==> src/rtl/taillight_pkg.sv <==
// Shared definitions for the taillight front end and sequencer: mode codes,
// switch bit positions and the switch-to-mode priority decode.
package taillight_pkg;

  localparam int MODE_W = 3;

  typedef enum logic [MODE_W-1:0] {
    IDLE      = 3'd0,
    HZRD      = 3'd1,
    SIG_L     = 3'd2,
    SIG_R     = 3'd3,
    BRK       = 3'd4,
    BRK_SIG_L = 3'd5,
    BRK_SIG_R = 3'd6
  } mode_e;

  localparam int HZRD_BIT = 0;
  localparam int TURN_BIT = 1;
  localparam int BRK_BIT  = 2;

  // Hazard overrides everything; brake combines with turn; dir=1 means left.
  function automatic mode_e decode_mode(input logic [2:0] sw, input logic dir);
    mode_e m;
    if (sw[HZRD_BIT])                      m = HZRD;
    else if (sw[BRK_BIT] && sw[TURN_BIT])  m = dir ? BRK_SIG_L : BRK_SIG_R;
    else if (sw[BRK_BIT])                  m = BRK;
    else if (sw[TURN_BIT])                 m = dir ? SIG_L : SIG_R;
    else                                   m = IDLE;
    return m;
  endfunction

endpackage

==> src/rtl/taillight_input_conditioner_debounce_bit.sv <==
// Single-bit debouncer: the stable value follows the synced input only after
// DEBOUNCE_CYCLES consecutive differing cycles. TAILLIGHT_DEBOUNCE_BYPASS_EN passes it straight through.
module debounce_bit #(
  parameter int DEBOUNCE_CYCLES = 200000
) (
  input  logic clk_i,
  input  logic rst_ni,
  input  logic sync_i,
  output logic stable_o
);

`ifdef TAILLIGHT_DEBOUNCE_BYPASS_EN
  assign stable_o = sync_i;
`else
  localparam int CNT_W = $clog2(DEBOUNCE_CYCLES);

  logic [CNT_W-1:0] cnt_q, cnt_d;
  logic             stable_q, stable_d;

  always_comb begin
    cnt_d    = '0;
    stable_d = stable_q;
    if (sync_i != stable_q) begin
      // The count reaches DEBOUNCE_CYCLES-1 during the last required differing cycle.
      if (cnt_q == CNT_W'(DEBOUNCE_CYCLES - 1)) begin
        stable_d = sync_i;
      end else begin
        cnt_d = cnt_q + 1'b1;
      end
    end
  end

  always_ff @(posedge clk_i or negedge rst_ni) begin
    if (!rst_ni) begin
      cnt_q    <= '0;
      stable_q <= 1'b0;
    end else begin
      cnt_q    <= cnt_d;
      stable_q <= stable_d;
    end
  end

  assign stable_o = stable_q;
`endif

endmodule

==> src/rtl/taillight_input_conditioner.sv <==
// Taillight front end: sync + debounce of SW[2:0]/KEY[1], registered mode request
// and the pattern step tick. Honours TAILLIGHT_DEBOUNCE_BYPASS_EN via debounce_bit.
module taillight_input_conditioner
  import taillight_pkg::*;
#(
  parameter int DEBOUNCE_CYCLES = 200000,
  parameter int STEP_CYCLES     = 1000000
) (
  input  logic              ADC_CLK_10,
  input  logic              reset_n,
  input  logic [2:0]        sw_raw,
  input  logic              dir_raw,
  output logic [MODE_W-1:0] mode,
  output logic              mode_chg,
  output logic              step
);

  localparam int STEP_W = $clog2(STEP_CYCLES);

  logic [3:0]        sync1_q, sync2_q;
  logic [3:0]        stable_w;
  logic [MODE_W-1:0] mode_q, mode_d;
  logic              chg_q, chg_d;
  logic              step_q, step_d;
  logic [STEP_W-1:0] cnt_q, cnt_d;

  // Bit 3 carries the direction key alongside the three switches.
  always_ff @(posedge ADC_CLK_10 or negedge reset_n) begin
    if (!reset_n) begin
      sync1_q <= '0;
      sync2_q <= '0;
    end else begin
      sync1_q <= {dir_raw, sw_raw};
      sync2_q <= sync1_q;
    end
  end

  for (genvar i = 0; i < 4; i++) begin : g_db
    debounce_bit #(
      .DEBOUNCE_CYCLES(DEBOUNCE_CYCLES)
    ) u_db (
      .clk_i   (ADC_CLK_10),
      .rst_ni  (reset_n),
      .sync_i  (sync2_q[i]),
      .stable_o(stable_w[i])
    );
  end

  always_comb begin
    mode_d = decode_mode(stable_w[2:0], stable_w[3]);
    chg_d  = (mode_d != mode_q);
    cnt_d  = cnt_q + 1'b1;
    step_d = 1'b0;
    // A mode change restarts the period and suppresses any coincident wrap.
    if (chg_d) begin
      cnt_d = '0;
    end else if (cnt_q == STEP_W'(STEP_CYCLES - 1)) begin
      cnt_d  = '0;
      step_d = 1'b1;
    end
  end

  always_ff @(posedge ADC_CLK_10 or negedge reset_n) begin
    if (!reset_n) begin
      mode_q <= IDLE;
      chg_q  <= 1'b0;
      step_q <= 1'b0;
      cnt_q  <= '0;
    end else begin
      mode_q <= mode_d;
      chg_q  <= chg_d;
      step_q <= step_d;
      cnt_q  <= cnt_d;
    end
  end

  assign mode     = mode_q;
  assign mode_chg = chg_q;
  assign step     = step_q;

endmodule

==> config.mk <==
export PLATFORM = asap7
export DESIGN_NAME = taillight_input_conditioner
export DESIGN_NICKNAME = d
export VERILOG_FILES = /design/src/rtl/taillight_pkg.sv /design/src/rtl/taillight_input_conditioner_debounce_bit.sv /design/src/rtl/taillight_input_conditioner.sv
export SDC_FILE = /design/constraint.sdc
export NUM_CORES = 1
export LEC_CHECK = 0
export BUFFER_PORTS_ARGS = -buffer_cell BUFx2_ASAP7_75t_R
export CAP_MARGIN = 20
export CORE_ASPECT_RATIO = 0.6
export CORE_MARGIN = 0.5
export CORE_UTILIZATION = 50
export CORNER = TC
export DETAILED_ROUTE_END_ITERATION = 10
export PLACE_DENSITY = 0.75
export SLEW_MARGIN = 40
export SYNTH_ARGS = -nofsm -noshare
export SYNTH_HDL_FRONTEND = slang
export SYNTH_SLANG_ARGS = --single-unit
==> constraint.sdc <==
# times in ps, capacitances in fF
create_clock -name ADC_CLK_10 -period 550 [get_ports ADC_CLK_10]
set_input_delay 55 -clock ADC_CLK_10 [delete_from_list [all_inputs] [get_ports ADC_CLK_10]]
set_output_delay 55 -clock ADC_CLK_10 [all_outputs]
set_load 2 [all_outputs]
==> results of run 1 <==
## cells by family (layout without fill, tap and decap cells)
| family | after synthesis | after routing |
|---|---|---|
| simple gates | 254 | 254 |
| flops | 109 | 109 |
| buf+inv | 45 | 71 |
| compound gates | 38 | 38 |
| xor+xnor | 24 | 24 |
| other cells | 1 | 109 |
## synthesized netlist by cell type
library cell / n / share of area
AND2x2: 21 / 0.024
AND3x1: 69 / 0.080
AND4x1: 7 / 0.0095
AO21x1: 1 / 0.0012
AO22x1: 1 / 0.0017
AO32x1: 1 / 0.0016
AOI21x1: 4 / 0.0062
BUFx2: 10 / 0.0097
BUFx3: 1 / 0.0012
BUFx6f: 1 / 0.0019
DFFASRHQNx1: 109 / 0.55
INVx1: 33 / 0.019
NAND2x1: 59 / 0.069
NOR2x1: 8 / 0.0093
OA211x2: 6 / 0.0093
OA21x2: 5 / 0.0068
OAI21x1: 20 / 0.031
OR2x2: 22 / 0.026
OR3x1: 32 / 0.037
OR4x1: 23 / 0.031
OR5x1: 13 / 0.020
TIEHIx1: 1 / 0.00058
XNOR2x2: 6 / 0.013
XOR2x2: 18 / 0.038
## flip-flops by register name, indices dropped and copies added, names as in the netlist
name / flops
g_db.u_db.cnt_q: 72
mode_chg: 1
mode: 3
sync1_q: 4
g_db.u_db.stable_o: 4
cnt_q: 20
step: 1
sync2_q: 4
## power by group through the flow
stage | logic, mW | registers, mW | clock network, mW
5_1_grt | 0.0246 | 0.142 | 0.132
3_3_place_gp | 0.0196 | 0.146 | 0
6_report | 0.0230 | 0.142 | 0.124
2_1_floorplan | 0.0140 | 0.146 | 0
4_1_cts | 0.0207 | 0.142 | 0.126
3_5_place_dp | 0.0198 | 0.147 | 0
## per-stage QoR
step,instances,cell area [um^2]
2_1_floorplan,579,79.72
3_3_place_gp,646,81.63
3_5_place_dp,646,81.63
4_1_cts,670,83.89
5_1_grt,673,84.84
6_report,673,84.84
## per-layer routing
layer	part of all wire	up-vias
M7	0	-
M6	0	0
M5	0.011	0
M4	0.077	16
M3	0.48	235
M2	0.43	2664
M1	-	1766
## worst max-delay path by stage
stage                                    start                                to  slack (ps)  cells after the start
2_1_floorplan  g_db[0].u_db.cnt_q[0]$_DFF_PN0_  g_db[0].u_db.cnt_q[16]$_DFF_PN0_         217                      6
3_3_place_gp                cnt_q[1]$_DFF_PN0_               cnt_q[19]$_DFF_PN0_         206                      5
3_5_place_dp                cnt_q[1]$_DFF_PN0_               cnt_q[19]$_DFF_PN0_         199                      5
4_1_cts        g_db[0].u_db.cnt_q[0]$_DFF_PN0_  g_db[0].u_db.cnt_q[16]$_DFF_PN0_         197                      5
5_1_grt        g_db[0].u_db.cnt_q[0]$_DFF_PN0_  g_db[0].u_db.cnt_q[16]$_DFF_PN0_         189                      5
6_report       g_db[0].u_db.cnt_q[0]$_DFF_PN0_  g_db[0].u_db.cnt_q[16]$_DFF_PN0_         196                      5
## worst max-delay path: cells and delay by family (launching register included)
| kind | cells | cell delay (ps) |
|---|---|---|
| XOR/XNOR | 1 | 40 |
| AND/OR/NAND/NOR | 4 | 216 |
| flip-flops | 1 | 80 |
## area by class of cell
| cell class | count | area, um^2 | share of cell area |
|---|---|---|---|
| Sequential cell | 109 | 41.32 | 0.4870 |
| Multi-Input combinational cell | 316 | 31.23 | 0.3681 |
| Tie cell | 109 | 4.768 | 0.05620 |
| Timing Repair Buffer | 22 | 2.420 | 0.02853 |
| Tap cell | 68 | 1.983 | 0.02337 |
| Inverter | 33 | 1.443 | 0.01701 |
| Clock buffer | 10 | 1.123 | 0.01323 |
| Clock inverter | 6 | 0.5540 | 0.006530 |
==> flow_summary_export.csv, run 1 <==
group,metric,value,unit
run_status,outcome,"completed",
grt,grt_pass1_wl,1.845,mm
placed_design,globalplace.congestion,0.5379,
grt,globalRoutem3Util,0.1464,
synthesis,ys_types,24,
sta,tightest_slew,137.8,ps
drt,vias,4681,
critical_path,critical_path.startpoint_type,"flop",
sta,setup_viol,0,
pwr,cellLeakagePower,56.12,nW
critical_path,cp.required,601,ps
pwr,share_seq_of_total_power,0.491,
sta,aggregate_negative_setup_slack,0,ps
critical_path,critPathSlowestCell,"DFFASRHQNx1",
synthesis,postSynthAreaPerCell,0.1592,um^2
pwr,p_int,0.1900,mW
synthesis,ys_warns,1,
drt,wl_m2,463,um
drt,final_antenna_net_count,0,
clocking,reg_clk_slew_reported_paths,32,ps
synthesis,synth_seq_area_share,0.5509,
critical_path,rrSetupSlack,196,ps
sta,timing.final.crit_share,0.6435,
grt,grt_most_used_layer,"M2",
synthesis,synthAdderAreaFrac,0,
layout,utilization,0.5861,
placed_design,detailedPlace.worstSlack,199.0,ps
pwr,combinational_share_of_power,0.080,
pwr,clock_power_share,0.429,
drt,m4_length,82,um
die,core-area,144.8,um^2
layout,antennaDiodeCount,0,
synthesis,post_synth_inst_count,471,
critical_path,endpoint_type_of_the_worst_setup_path,"flop",
clocking,ctsHtreeMaxLevel,3,
synthesis,netlist_area,75.00,um^2
placed_design,input_output_buffers,10,
critical_path,timing.reg2reg.worst_path_depth,5,
job,drv_cap,0,
critical_path,critical_path_arrival,405,ps
grt,total_track_usage,0.07819,
sta,timing.final.hold_violations,0,
hold_path,timing.hold.worst.class,"in2async",
clocking,cts_repair_resize_count,0,
die,die_x,16.81,um
critical_path,timing.critical_path.fanout_max,7,
sta,final.hold.worst_slack,7.547,ps
critical_path,r2r_end,"g_db[0].u_db.cnt_q[16]$_DFF_PN0_",
clocking,cts_root_buf,"BUFx4",
critical_path,timing.critical_path.mode_cell,"OR5x1",
drt,avgRoutedWirePerCell,1.590,um
clocking,cts_inserted_buffers,9,
pwr,net-switching-power,0.09812,mW
synthesis,yosys.area_share.xor_xnor,0.05132,
layout,final.fill_count,714,
sta,timing.slew.headroom,0.5692,
grt,number_of_global_route_vias_before_repair,4115,
layout,leading_cell_types_in_the_layout_fill_and_taps_excluded,"109 x DFFASRHQNx1, 109 x TIEHIx1, 69 x AND3x1",
critical_path,critical_path.cell_chain,"OR5x1, OR5x1, OR4x1, XOR2x2, AND2x2",
grt,grt_max_degree,110,
clocking,clock_sink_count,109,
die,die_height,10.49,um
clocking,cts_hold_repair.buffers,8,
layout,layout.nets,606,
sta,clock-skew-final,5.346,ps
die,placementRows,34,
clocking,post-cts-setup-buffers,0,
grt,global_route_total_overflow,0,
synthesis,ys_ff_latch,109,
sta,timing.final.crit_period,353.9,ps
layout,drive_gt1_frac,0.1917,
layout,syn_to_final_growth,13.12,%
grt,m4_usage,0.02361,
critical_path,worst-setup-path-type,"reg2reg",
pwr,vdd.ir_drop.worst,0.001501,V
drt,vias_per_cell,6.955,
pwr,p_total,0.2882,mW
drt,drt-pass1-iter-count,3,
grt,gr-usage-m2,0.2031,
clocking,cts_max_path_buffers,2,
pwr,p_sw_frac,0.3405,
drt,initialDrtViolationCount,137,
sta,slew_violations,0,
sta,grt_setup_unrepaired,"no",
synthesis,synth_comb_area_leader,"simple AND/OR/NAND/NOR gates",
clocking,clkLatencyLatePin,67,ps
synthesis,synth_compound_gate_area_share,0.05793,
critical_path,critical-path-max-stage-delay,80,ps
sta,post-route-worst-setup-slack,196.1,ps
drt,m3RoutedLength,511,um
drt,final_routed_wirelength_across_all_metal_layers,1.070,mm
sta,fmaxAchievable,2.825,GHz
clocking,cts_tree,"done",
die,pin_count,11,
die,start_util,0.5181,
placed_design,post-dp-hpwl,734.1,um
drt,route.detailed.drc,0,
critical_path,regToRegStartpoint,"g_db[0].u_db.cnt_q[0]$_DFF_PN0_",
pwr,power-per-cell-area,3396,nW/um^2
die,dieArea,176.3,um^2
synthesis,yosys.area_share.simple,0.3072,
(Power assumes the default switching activity.)
==> inputs of run 2 (changes only) <==
- clock period: 550 -> 335 ps (I/O delays scaled with it)
==> run 2 against run 1 <==
The flow now finishes with violations (negative hold slack). Sequential share of layout area shrank 1.1 points. Worst setup slack lost 180 ps. Via count grew 0.62%.
==> flow_summary_export.csv, run 2 (same netlist as run 1, synthesis figures left out) <==
group,metric,value,unit
run_status,outcome,"finished with violations",
run_status,violations_in_the_final_reports,"negative hold slack",
critical_path,critical-path-max-stage-delay,76,ps
die,core-area,144.8,um^2
sta,timing.final.crit_share,0.9638,
die,dieArea,176.3,um^2
layout,layout.nets,632,
sta,aggregate_negative_setup_slack,0,ps
layout,leading_cell_types_in_the_layout_fill_and_taps_excluded,"109 x DFFASRHQNx1, 109 x TIEHIx1, 69 x AND3x1",
sta,setup_viol,0,
drt,vias_per_cell,6.738,
clocking,cts_inserted_buffers,9,
sta,slew_violations,0,
pwr,cellLeakagePower,59.71,nW
sta,final.hold.worst_slack,-0.9427,ps
drt,avgRoutedWirePerCell,1.661,um
clocking,cts_max_path_buffers,2,
clocking,ctsHtreeMaxLevel,3,
critical_path,endpoint_type_of_the_worst_setup_path,"flop",
drt,final_routed_wirelength_across_all_metal_layers,1.161,mm
grt,total_track_usage,0.08555,
die,pin_count,11,
drt,final_antenna_net_count,0,
sta,timing.slew.headroom,0.6534,
layout,drive_gt1_frac,0.2250,
critical_path,critPathSlowestCell,"OR5x1",
drt,route.detailed.drc,0,
grt,grt_pass1_wl,1.995,mm
layout,utilization,0.5991,
sta,timing.final.crit_period,322.9,ps
critical_path,worst-setup-path-type,"reg2reg",
sta,timing.final.hold_violations,1,
die,start_util,0.5181,
hold_path,timing.hold.worst.class,"in2async",
clocking,reg_clk_slew_reported_paths,30,ps
layout,syn_to_final_growth,15.63,%
critical_path,critical_path.startpoint_type,"flop",
sta,tightest_slew,110.9,ps
placed_design,placed_cells_incl_taps,669,
clocking,cts_root_buf,"BUFx4",
drt,vias,4710,
clocking,clkLatencyLatePin,68,ps
grt,global_route_total_overflow,0,
critical_path,timing.critical_path.mode_cell,"OR5x1",
layout,layout.cells.non_filler,699,
pwr,p_total,0.5053,mW
grt,grt_max_degree,54,
drt,initialDrtViolationCount,163,
die,die_x,16.81,um
placed_design,input_output_buffers,10,
die,die_height,10.49,um
drt,drt-pass1-iter-count,3,
sta,clock-skew-final,5.154,ps
critical_path,critical_path_arrival,376,ps
layout,antennaDiodeCount,0,
sta,grt_setup_unrepaired,"no",
critical_path,timing.critical_path.fanout_max,7,
clocking,clock_sink_count,109,
job,drv_cap,0,
critical_path,cp.required,389,ps
clocking,cts_tree,"done",
pwr,vdd.ir_drop.worst,0.002162,V
critical_path,critical_path.cell_chain,"OR5x1, OR3x1, OR5x1, OAI21x1, OA211x2",
layout,regMostFlops,"g_db.u_db.cnt_q",
placed_design,post-dp-hpwl,824,um
die,placementRows,34,
pwr,power-per-cell-area,5827,nW/um^2
placed_design,globalplace.congestion,0.5734,
sta,fmaxAchievable,3.097,GHz
layout,reg_top3,"g_db.u_db.cnt_q x72, cnt_q x20",
grt,number_of_global_route_vias_before_repair,4390,
layout,largest_reg_flops,72,
layout,final.fill_count,728,
==> run 2: cell types whose count changed in the layout (fill, tap and decap cells not counted), sizes merged <==
cell	change
BUF	+31
INV	-5
==> run 2: final timing paths <==
| kind | start | endpoint | slack (ps) | cells past startpoint |
|---|---|---|---|---|
| worst max register to register | g_db[1].u_db.cnt_q[2]$_DFF_PN0_ | g_db[1].u_db.cnt_q[16]$_DFF_PN0_ | 12 | 5 |
| min in group ADC_CLK_10 | sw_raw[1] | sync1_q[1]$_DFF_PN0_ | 12 | 4 |
| max in group asynchronous | reset_n | g_db[2].u_db.cnt_q[16]$_DFF_PN0_ | 289 | 3 |
| worst min-delay path | reset_n | g_db[3].u_db.cnt_q[17]$_DFF_PN0_ | -0.9 | 3 |
| worst min register to register | sync1_q[3]$_DFF_PN0_ | sync2_q[3]$_DFF_PN0_ | 43 | 1 |
| worst max-delay path | g_db[1].u_db.cnt_q[2]$_DFF_PN0_ | g_db[1].u_db.cnt_q[16]$_DFF_PN0_ | 12 | 5 |
==> run 2: worst max-delay path: cells and delay by family, from the launching register on <==
kind / cells / cell delay, ps
and+or+nand+nor: 3 / 185
AOI/OAI and AO/OA: 2 / 49
DFF: 1 / 73
==> run 2: where the power goes <==
| group | internal [mW] | switching [mW] |
|---|---|---|
| registers | 0.227 | 0.00321 |
| clock network | 0.113 | 0.120 |
| logic | 0.0147 | 0.0276 |
==> run 2: per-layer routing <==
metal	wire, um	vias up	track usage
M3	571	178	0.1615
M6	0	0	0
M5	10	0	0.01564
M4	72	12	0.02494
M2	506	2702	0.2204
M1	-	1818	-
M7	0	-	0
==> run 2: what timing repair did <==
item                      4_1_cts  5_1_grt
hold buffers                   14        0
setup buffers                   0        0
hold endpoints to repair       29        0
resized for setup               0        0
==> run 2: stage by stage <==
stage          setup slack [ps]  cell area [um^2]
2_1_floorplan             1.546             79.72
3_3_place_gp              19.14             83.65
3_5_place_dp              15.40             83.65
4_1_cts                   14.39             86.72
5_1_grt                   2.100             86.72
6_report                  12.14             86.72
==> run 2: layout make-up <==
class                   instances  area (um^2)  area share
clock buffers                  15        1.983     0.02286
clock inverters                 1      0.07290   0.0008406
inverters                      33        1.443     0.01664
multi-input cells             316        31.23      0.3601
flip-flops and latches        109        41.32      0.4765
well taps                      68        1.983     0.02286
tie cells                     109        4.768     0.05498
repair buffers                 48        3.922     0.04523
